File: src/rtl/ercm_err_stat.sv
// ercm_err_stat: error-distance statistics for an approximate 8x8 multiplier over an N-sample campaign.
// Define ERCM_ERR_SQ_EN to add err_sq_sum, the running sum of squared error distance.
module ercm_err_stat #(
  parameter int SMP_W = 16
) (
  input  logic             clk,
  input  logic             rst_n,
  input  logic             start,
  input  logic [SMP_W-1:0] num_samples,
  input  logic             in_valid,
  output logic             in_ready,
  input  logic [7:0]       op_a,
  input  logic [7:0]       op_b,
  input  logic [15:0]      prod_apx,
  output logic             busy,
  output logic             done,
  output logic [SMP_W-1:0] sample_cnt,
  output logic [SMP_W-1:0] err_cnt,
  output logic [31:0]      err_sum,
  output logic [15:0]      err_max
`ifdef ERCM_ERR_SQ_EN
  , output logic [47:0]    err_sq_sum
`endif
);
  typedef enum logic [1:0] {IDLE, RUN, DRAIN, DONE} state_t;
  state_t state_q, state_d;
  logic [SMP_W-1:0] n_q, sample_cnt_q, err_cnt_q;
  logic [31:0] err_sum_q;
  logic [15:0] err_max_q, apx_q, ed_q, exact;
  logic [7:0] a_q, b_q;
  logic v0_q, v1_q, xfer, clr;
  logic [32:0] sum_ext;
  assign xfer = in_valid & in_ready;
  assign clr = (state_q == IDLE) & start;
  assign exact = a_q * b_q;
  assign sum_ext = {1'b0, err_sum_q} + {17'b0, ed_q};
  always_ff @(posedge clk or negedge rst_n)
    if (!rst_n) state_q <= IDLE;
    else state_q <= state_d;
  always_comb begin
    state_d = state_q;
    case (state_q)
      IDLE:  if (start) state_d = (num_samples == '0) ? DONE : RUN;
      RUN:   if (xfer && sample_cnt_q == n_q - 1'b1) state_d = DRAIN;
      DRAIN: if (!v0_q && !v1_q) state_d = DONE;
      DONE:  state_d = IDLE;
      default: state_d = IDLE;
    endcase
  end
  always_comb begin
    in_ready = state_q == RUN;
    busy = (state_q == RUN) | (state_q == DRAIN);
    done = state_q == DONE;
  end
  // Stage 0 captures the accepted sample, stage 1 holds its error distance, then statistics fold it in.
  always_ff @(posedge clk or negedge rst_n)
    if (!rst_n) begin
      v0_q <= 1'b0;
      v1_q <= 1'b0;
      a_q <= '0;
      b_q <= '0;
      apx_q <= '0;
      ed_q <= '0;
      n_q <= '0;
      sample_cnt_q <= '0;
      err_cnt_q <= '0;
      err_sum_q <= '0;
      err_max_q <= '0;
    end else begin
      v0_q <= xfer;
      v1_q <= v0_q;
      if (xfer) begin
        a_q <= op_a;
        b_q <= op_b;
        apx_q <= prod_apx;
      end
      if (v0_q) ed_q <= (exact >= apx_q) ? exact - apx_q : apx_q - exact;
      if (clr) begin
        n_q <= num_samples;
        sample_cnt_q <= '0;
        err_cnt_q <= '0;
        err_sum_q <= '0;
        err_max_q <= '0;
      end else begin
        if (xfer) sample_cnt_q <= sample_cnt_q + 1'b1;
        if (v1_q) begin
          err_cnt_q <= err_cnt_q + SMP_W'(ed_q != '0);
          err_sum_q <= sum_ext[32] ? '1 : sum_ext[31:0];
          err_max_q <= (ed_q > err_max_q) ? ed_q : err_max_q;
        end
      end
    end
`ifdef ERCM_ERR_SQ_EN
  logic [47:0] err_sq_sum_q;
  logic [31:0] ed_sq;
  assign ed_sq = ed_q * ed_q;
  always_ff @(posedge clk or negedge rst_n)
    if (!rst_n) err_sq_sum_q <= '0;
    else if (clr) err_sq_sum_q <= '0;
    else if (v1_q) err_sq_sum_q <= err_sq_sum_q + {16'b0, ed_sq};
  assign err_sq_sum = err_sq_sum_q;
`endif
  assign sample_cnt = sample_cnt_q;
  assign err_cnt = err_cnt_q;
  assign err_sum = err_sum_q;
  assign err_max = err_max_q;
endmodule

File: config.mk
export PLATFORM = ihp-sg13g2
export DESIGN_NAME = ercm_err_stat
export DESIGN_NICKNAME = d
export VERILOG_FILES = /design/src/rtl/ercm_err_stat.sv
export SDC_FILE = /design/constraint.sdc
export NUM_CORES = 1
export LEC_CHECK = 0
export BUFFER_PORTS_ARGS = -buffer_cell sg13g2_buf_1
export CAP_MARGIN = 20
export CORE_MARGIN = 35
export CORE_UTILIZATION = 25
export CTS_CLUSTER_SIZE = 7
export DETAILED_ROUTE_END_ITERATION = 6
export GPL_ROUTABILITY_DRIVEN = 1
export PLACE_DENSITY = 0.51
export SLEW_MARGIN = 0
export SYNTH_ARGS = -nofsm -noshare
export SYNTH_HDL_FRONTEND = slang
export SYNTH_SLANG_ARGS = --single-unit
File: constraint.sdc
create_clock -name clk -period 5.04 [get_ports clk]
set_clock_uncertainty 0.15 [all_clocks]
set_input_delay 1.008 -clock clk [delete_from_list [all_inputs] [get_ports clk]]
set_output_delay 1.008 -clock clk [all_outputs]
set_load 0.02 [all_outputs]
# Word level (Yosys, flattened, before mapping)
# Index checks and enable logic that the tools add are counted.
dict set report totals {
  in_bits 52
  elab_cells 59
  regBits 148
  output_inout_bits 83
}
dict set report classes {
  muxes 16
  order_cmp 2
  bitwise 3
  addsub 6
  n_reduce_logical 12
  multipliers 1
  n_eq_ne 7
}
# operator count
set ops {}
lappend ops {{$mux 16} 8}
lappend ops {{$mux 32} 3}
lappend ops {{$add 32x16->33} 1}
lappend ops {{$sub 16x16->16} 2}
lappend ops {{$add 16x1->16} 1}
lappend ops {{$add 16x1->16 const B} 1}
lappend ops {{$eq 16x16->1} 1}
lappend ops {{$ge 16x16->1} 1}
lappend ops {{$gt 16x16->1} 1}
lappend ops {{$logic_not 16->1} 1}
lappend ops {{$mul 8x8->16} 1}
lappend ops {{$reduce_bool 16->1} 1}
lappend ops {{$sub 16x1->16 const B} 1}
lappend ops {{$mux 2} 4}
lappend ops {{$pmux 2 s4} 1}
lappend ops {{$reduce_bool 2->1} 3}
lappend ops {{$eq 2x2->1 const B} 2}
lappend ops {{$ne 2x2->1 const B} 2}
lappend ops {{$reduce_and 3->1} 1}
lappend ops {{$and 1x1->1} 2}
lappend ops {{$eq 2x1->1 const B} 1}
lappend ops {{$logic_and 1x1->1} 2}
lappend ops {{$logic_not 1->1} 2}
lappend ops {{$logic_not 2->1} 1}
lappend ops {{3 further kinds} 3}

# Logic depth before layout (Yosys ltp)
# Gate-level depths: netlist of run 1.
dict set report logic_depth {
  ltp_word 5
  ltp_mapped 34
  mapped_depth_nobuf 21
}

# Worst setup path before layout of run 1
# OpenSTA, ideal clock, no wires.
dict set report synth_timing {
  kind {register to register}
  from {reg b_q[4]}
  to {reg ed_q[11]}
  slack_ps 1203
  t_required_ps 4765
  t_arrival_ps 3562
  path_stages_with_launch 31
  n_path_buf 9
  period_less_slack_ps 3837
  setup_ps 125
  path_cell_list {dfrbpq_1 -> buf_4 -> nand2_1 -> xor2_1 -> xor2_1 -> xnor2_1 -> o21ai_1 -> a221oi_1 -> buf_1 -> mux2_1 -> a221oi_1 -> buf_4 -> nand4_1 -> buf_4 -> a21o_2 -> a21o_1 -> buf_8 -> a221oi_1 -> buf_2 -> and2_1 -> buf_2 -> a221oi_1 -> a21oi_1 -> a221oi_1 -> buf_4 -> nor2_2 -> buf_8 -> mux2_2 -> a221oi_1 -> xnor2_1 -> a21oi_1}
}
dict set report synth_via {
  elab_chain_cells 3
  elab_cells_between_ends 5
  cone_classes {add/sub (2); mul (1); order compare (1); mux (1)}
}
# element line_no
set synth_rtl {}
lappend synth_rtl {{start: declaration} 30} ;# logic [7:0] a_q, b_q;
lappend synth_rtl {{start signal: assignment} 74} ;# b_q <= op_b;
lappend synth_rtl {{$mul 8x8->16 (*)} 35} ;# assign exact = a_q * b_q;
lappend synth_rtl {{$sub 16x16->16 / $ge 16x16->1 (equally long branches)} 77} ;# if (v0_q) ed_q <= (exact >= apx_q) ? exact - apx_q : apx_q - exact;
lappend synth_rtl {{$mux 16 (*)} 77}
lappend synth_rtl {{end signal: assignment} 77}
lappend synth_rtl {{end: declaration} 29} ;# logic [15:0] err_max_q, apx_q, ed_q, exact;
# Every way passes the cells marked *; elsewhere a longest branch is shown, timed or not.
# A chain may end at the register's enable or synchronous reset.

# Worst setup path after layout of run 1
dict set report layout_timing {
  from {reg b_q[5]}
  to {reg ed_q[3]}
}
dict set report layout_via {
  elab_chain_cells 3
}
# element line_no
set layout_rtl {}
lappend layout_rtl {{$mul 8x8->16} 35}
lappend layout_rtl {{$ge 16x16->1} 77}
lappend layout_rtl {{$mux 16} 77}
# No other way between the ends.

==> results of run 1 <==
-- area by class of cell --
type	instances	area share
multi-input cells	1325	0.540
flip-flops and latches	148	0.284
clock buffers	49	0.0869
repair buffers	253	0.0719
inverters	71	0.0151
clock inverters	12	0.00256
-- worst max-delay path: stages, from the launching register on --
cell and delay, ns:
dfrbpq_1 0.22, buf_1 0.18, buf_1 0.19, nand2_1 0.16, xor2_1 0.16, xor2_1 0.24
xnor2_1 0.17, xnor2_1 0.13, xor2_1 0.21, xor2_1 0.38, xor2_1 0.31, a21oi_1 0.12
o21ai_1 0.14, nand3_1 0.12, a21oi_1 0.11, xor2_1 0.35, inv_1 0.14, a221oi_1 0.22
nor2_2 0.15, buf_1 0.13, buf_2 0.13, o21ai_1 0.12, xnor2_1 0.11, nand2_1 0.07
o21ai_1 0.04
-- cells in the final DEF (no fill, tap or decap), types with 62 or more instances in the layout --
master,instances
mux2_1,62
xnor2_1,128
xor2_1,66
nand2_1,189
dfrbpq_1,148
buf_1,252
inv_1,83
nor2_1,153
a21oi_1,144
o21ai_1,132
-- kinds of logic after synthesis --
family | after synthesis | share of synthesized area
AO/OA/AOI/OAI | 378 | 0.163
XOR/XNOR | 194 | 0.120
buffers and inverters | 270 | 0.100
flip-flops | 148 | 0.310
multiplexers | 63 | 0.0490
AND/OR/NAND/NOR | 690 | 0.257
-- sequential cells by signal, indices dropped and copies added, names as in the netlist, 2 cells and up --
signal      count
sample_cnt     16
ed_q           16
b_q             8
a_q             8
state_q         2
err_cnt        16
apx_q          16
err_sum        32
err_max        16
n_q            16
-- per-layer routing --
layer   up-vias  wire (µm)
Metal3      167      26500
Metal1     6182          -
Metal4        4        717
Metal5        -         10
Metal2     5357      26000
-- through the flow --
step           std cells  instance area [µm²]  hold WS [ns]
2_1_floorplan       1743                23400        0.0455
3_3_place_gp        1789                23200         0.116
3_5_place_dp        1789                23200         0.120
4_1_cts             1850                25500         0.127
5_1_grt             1858                25600         0.137
6_report            1858                25600         0.110
-- cell usage after synthesis (43+ instances only) --
library cell | instances | share of area
nand2_1 | 189 | 0.059
nor2_1 | 153 | 0.047
dfrbpq_1 | 148 | 0.31
a21oi_1 | 144 | 0.056
o21ai_1 | 132 | 0.051
buf_1 | 128 | 0.040
xnor2_1 | 128 | 0.079
inv_1 | 71 | 0.017
xor2_1 | 66 | 0.041
mux2_1 | 62 | 0.048
nand3_1 | 50 | 0.019
and2_1 | 43 | 0.017
-- how the worst max path moves through the flow --
| stage | slack [ns] | endpoint | depth (start not counted) |
|---|---|---|---|
| 2_1_floorplan | 1.20 | ed_q[11]$_DFFE_PN0P_ | 30 |
| 6_report | 0.46 | ed_q[3]$_DFFE_PN0P_ | 24 |
| 5_1_grt | 0.04 | ed_q[6]$_DFFE_PN0P_ | 24 |
| 4_1_cts | 0.36 | ed_q[6]$_DFFE_PN0P_ | 23 |
| 3_5_place_dp | 0.40 | ed_q[6]$_DFFE_PN0P_ | 23 |
| 3_3_place_gp | 0.59 | ed_q[6]$_DFFE_PN0P_ | 23 |
-- timing repair --
item | 4_1_cts | 5_1_grt
setup buffers | 0 | 8
setup endpoints to repair | 0 | 11
gates resized for setup | 0 | 1
hold buffers | 0 | 0
==> results.cfg, run 1 <==
[outcome]
outcome = finished with violations
violations = fanout limit

[hold_path]
whs_path_depth = 0
hold_path.class = reg -> reg
hold_end = v1_q$_DFF_PN0_
hp-start = v0_q$_DFF_PN0_

[sta]
slew_violations = 0
setup_violations = 0
fin_crit_sh = 0.909
rsz0062_at_grt = false
finalCriticalPeriod_ns = 4.58
fin_setup_tns_ns = 0
hold_viol_final = 0
setup_slack_ns = 0.460
max_slew_margin = 0.827
drv_fanout = 1
timing.fmax_ghz = 0.218
worst_pin_slew_ns = 0.434

[critical_path]
critPathLaunch = b_q[5]$_DFFE_PN0P_
reg2reg_setup_slack_ns = 0.46
critPathLaunchType = flop
crit_required_ns = 5.05
timing.rr.start = b_q[5]$_DFFE_PN0P_
path_class = reg -> reg
path_max_fanout = 8
crit_arrival_ns = 4.59
r2r_end = ed_q[3]$_DFFE_PN0P_
reg2reg_depth = 24
end_kind = flop

[grt]
grt_pass1_wl_mm = 81.8
use_metal2 = 0.107
gr-usage-metal3 = 0.0881
busiest_layer = Metal2
antenna_found_initial = 0
grt.overflow.total = 0
grt_use_metal4 = 0
track_usage = 0.0485
grt_max_degree = 17
grt_pass1_vias = 12200

[logic_synthesis]
syn_area_um2 = 23400
ys_seq_area_frac = 0.310
syn_inst = 1743
ys_ff_latch = 148
syn_nets = 1795
yosysWarnings = 1
synth_cell_types = 36
avgSynthCellArea_um2 = 13.4
synth_top_flop_cell = dfrbpq_1

[placement]
port_buffers = 134
dp_hpwl_mm = 43.3
gp_congestion = 0.537
pre_cts_ws_ns = 0.401

[routing]
remaining_drc_errors = 0
viasPerCell = 6.30
drt_iter0_drc = 597
ant_nets = 0
wl_per_cell_um = 28.6
drt-pass1-iter-count = 4
via_count = 11700
drt-total-wl_mm = 53.1

[cells_and_area]
multiInputGateArea_um2 = 13800
final_util = 0.276
area_growth_pct = 9.31
nFillCells = 6346
final-seq-area_um2 = 7250
layout-drive-gt1-share = 0.0339
diodes = 0
nNetsFinal = 1900

[clock_network]
clk_path_buf_depth = 3
cts_tree = built
clk_pin_slew_ns = 0.02
clkSinkCount = 148
cts_root_buf = buf_16
cts_max_level = 5
numCtsBuffers = 49
clk_latency_ns = 0.31

[floorplanning]
ios = 135
die_w_um = 376
core-area_um2 = 92500
taps = 0
dieArea_um2 = 141000
start_util = 0.253
placementRows = 80
die_y_um = 376

[job]
max_cap_violations = 0
Power of run 1 is not shown: default switching activity piles up to over one toggle a cycle in this logic, so the estimate is an artifact.
==> inputs of run 2 (changes only) <==
CORE_MARGIN = 17   (was 35)
clock period = 5.3 ns   (was 5.04 ns; I/O delays follow)
==> run 2 against run 1 <==
Compared with the run above: via count grew 0.85%; first-iteration DRC count shrank 7.5%; core utilization is essentially flat; worst setup slack gained 0.077 ns; critical path depth grew 1; maximum frequency shrank 3.8%; sequential cell count is the same; hold slack gained 0.042 ns; non-clock buffer count shrank 10; cell count shrank 0.54%; the flow still finishes with violations (fanout limit); routed wire length shrank 3.1%; die area shrank 18%; highest routed layer unchanged.
==> results.cfg, run 2 (synthesis gave the netlist of run 1 again) <==
[outcome]
outcome = finished with violations
violations = fanout limit

[grt]
grt_pass1_wl_mm = 80.5
grt.overflow.total = 0
grt_pass1_vias = 12000
grt_max_degree = 17
track_usage = 0.0582
antenna_found_initial = 0

[routing]
drt_iter0_drc = 552
viasPerCell = 6.39
metal2Wirelength_mm = 25.4
ant_nets = 0
remaining_drc_errors = 0
via_count = 11800
wl_per_cell_um = 27.9
drt-total-wl_mm = 51.5
drt-pass1-iter-count = 4
wl_metal3_mm = 25.2
dr_wl_metal4_um = 897

[clock_network]
numCtsBuffers = 49
clk_pin_slew_ns = 0.02
cts_root_buf = buf_16
clkSinkCount = 148
clk_latency_ns = 0.30
cts_resized = 0
clk_path_buf_depth = 3
cts_tree = built
cts_max_level = 5

[floorplanning]
core-area_um2 = 92300
die_w_um = 340
dieArea_um2 = 115000
start_util = 0.253
ios = 135
taps = 0
die_y_um = 340
placementRows = 80

[critical_path]
crit_arrival_ns = 4.78
slowest_stage = nand3_1
reg2reg_depth = 25
crit_top_cell = buf_1
max_stage_delay_ns = 0.30
crit_required_ns = 5.31
path_class = reg -> reg
critPathLaunchType = flop
end_kind = flop
path_max_fanout = 8

[job]
max_cap_violations = 0

[cells_and_area]
final_common_cell = buf_1
diodes = 0
largest_reg_flops = 32
nNetsFinal = 1890
layout-drive-gt1-share = 0.0346
final_cell_mix = buf_1, nand2_1, nor2_1
area_growth_pct = 8.97

[sta]
setup_violations = 0
finalCriticalPeriod_ns = 4.76
worst_pin_slew_ns = 0.488
slew_violations = 0
hold_viol_final = 0
drv_fanout = 1
timing.fmax_ghz = 0.210
fin_crit_sh = 0.899
max_slew_margin = 0.806
fin_setup_tns_ns = 0
rsz0062_at_grt = false

[placement]
gp_congestion = 0.476
dp_hpwl_mm = 41.3
port_buffers = 134

[hold_path]
whs_path_depth = 2
hold_path.class = reg -> reg
[run 2: critical path, delay by kind of cell, from the launching register on]
kind | cells | cell delay (ns)
AOI/OAI and AO/OA | 9 | 1.40
xor gates and xnor gates | 4 | 0.80
buffers and inverters | 5 | 0.83
DFF | 1 | 0.25
muxes | 1 | 0.23
and+or+nand+nor | 6 | 0.96
[run 2: final cells by class]
type	instances	area, µm²
clock buffer	49	2220
clock inverter	12	65.3
fill	6307	66800
inverter	71	386
multi-input combinational	1325	13800
sequential	148	7250
timing repair buffer	243	1770
[run 2: per-stage QoR]
stage | setup slack (ns) | std cells | area, µm² | hold slack, ns | util
after global placement | 0.623 | 1783 | 23200 | 0.147 | 0.251
after floorplan | 1.46 | 1743 | 23400 | 0.0455 | -
after global routing | 0.0190 | 1848 | 25500 | 0.170 | 0.276
after CTS | 0.458 | 1844 | 25400 | 0.155 | 0.276
after detailed placement | 0.485 | 1783 | 23200 | 0.146 | 0.251
final | 0.537 | 1848 | 25500 | 0.152 | 0.276
[run 2: routing by layer]
metal	share of wire	up-vias	track usage
Metal4	0.017	2	0.00132
Metal5	0.000019	-	0
Metal1	-	6186	-
Metal3	0.49	188	0.105
Metal2	0.49	5433	0.129
[run 2: path summary, 6_finish.rpt]
path	start	slack, ns	to
setup reg to reg	b_q[4]$_DFFE_PN0P_	0.54	ed_q[3]$_DFFE_PN0P_
min in group asynchronous	rst_n	1.06	apx_q[12]$_DFFE_PN0P_
setup / recovery	b_q[4]$_DFFE_PN0P_	0.54	ed_q[3]$_DFFE_PN0P_
max in group asynchronous	rst_n	2.94	err_sum[11]$_DFFE_PN0P_
hold reg to reg	ed_q[9]$_DFFE_PN0P_	0.15	ed_q[9]$_DFFE_PN0P_
hold / removal	ed_q[9]$_DFFE_PN0P_	0.15	ed_q[9]$_DFFE_PN0P_
[run 2: repair_timing]
action,CTS,global route
endpoints found under the setup margin,0,3
setup buffers,0,4
hold buffers,0,0
Power of run 2 is left out for the same reason.
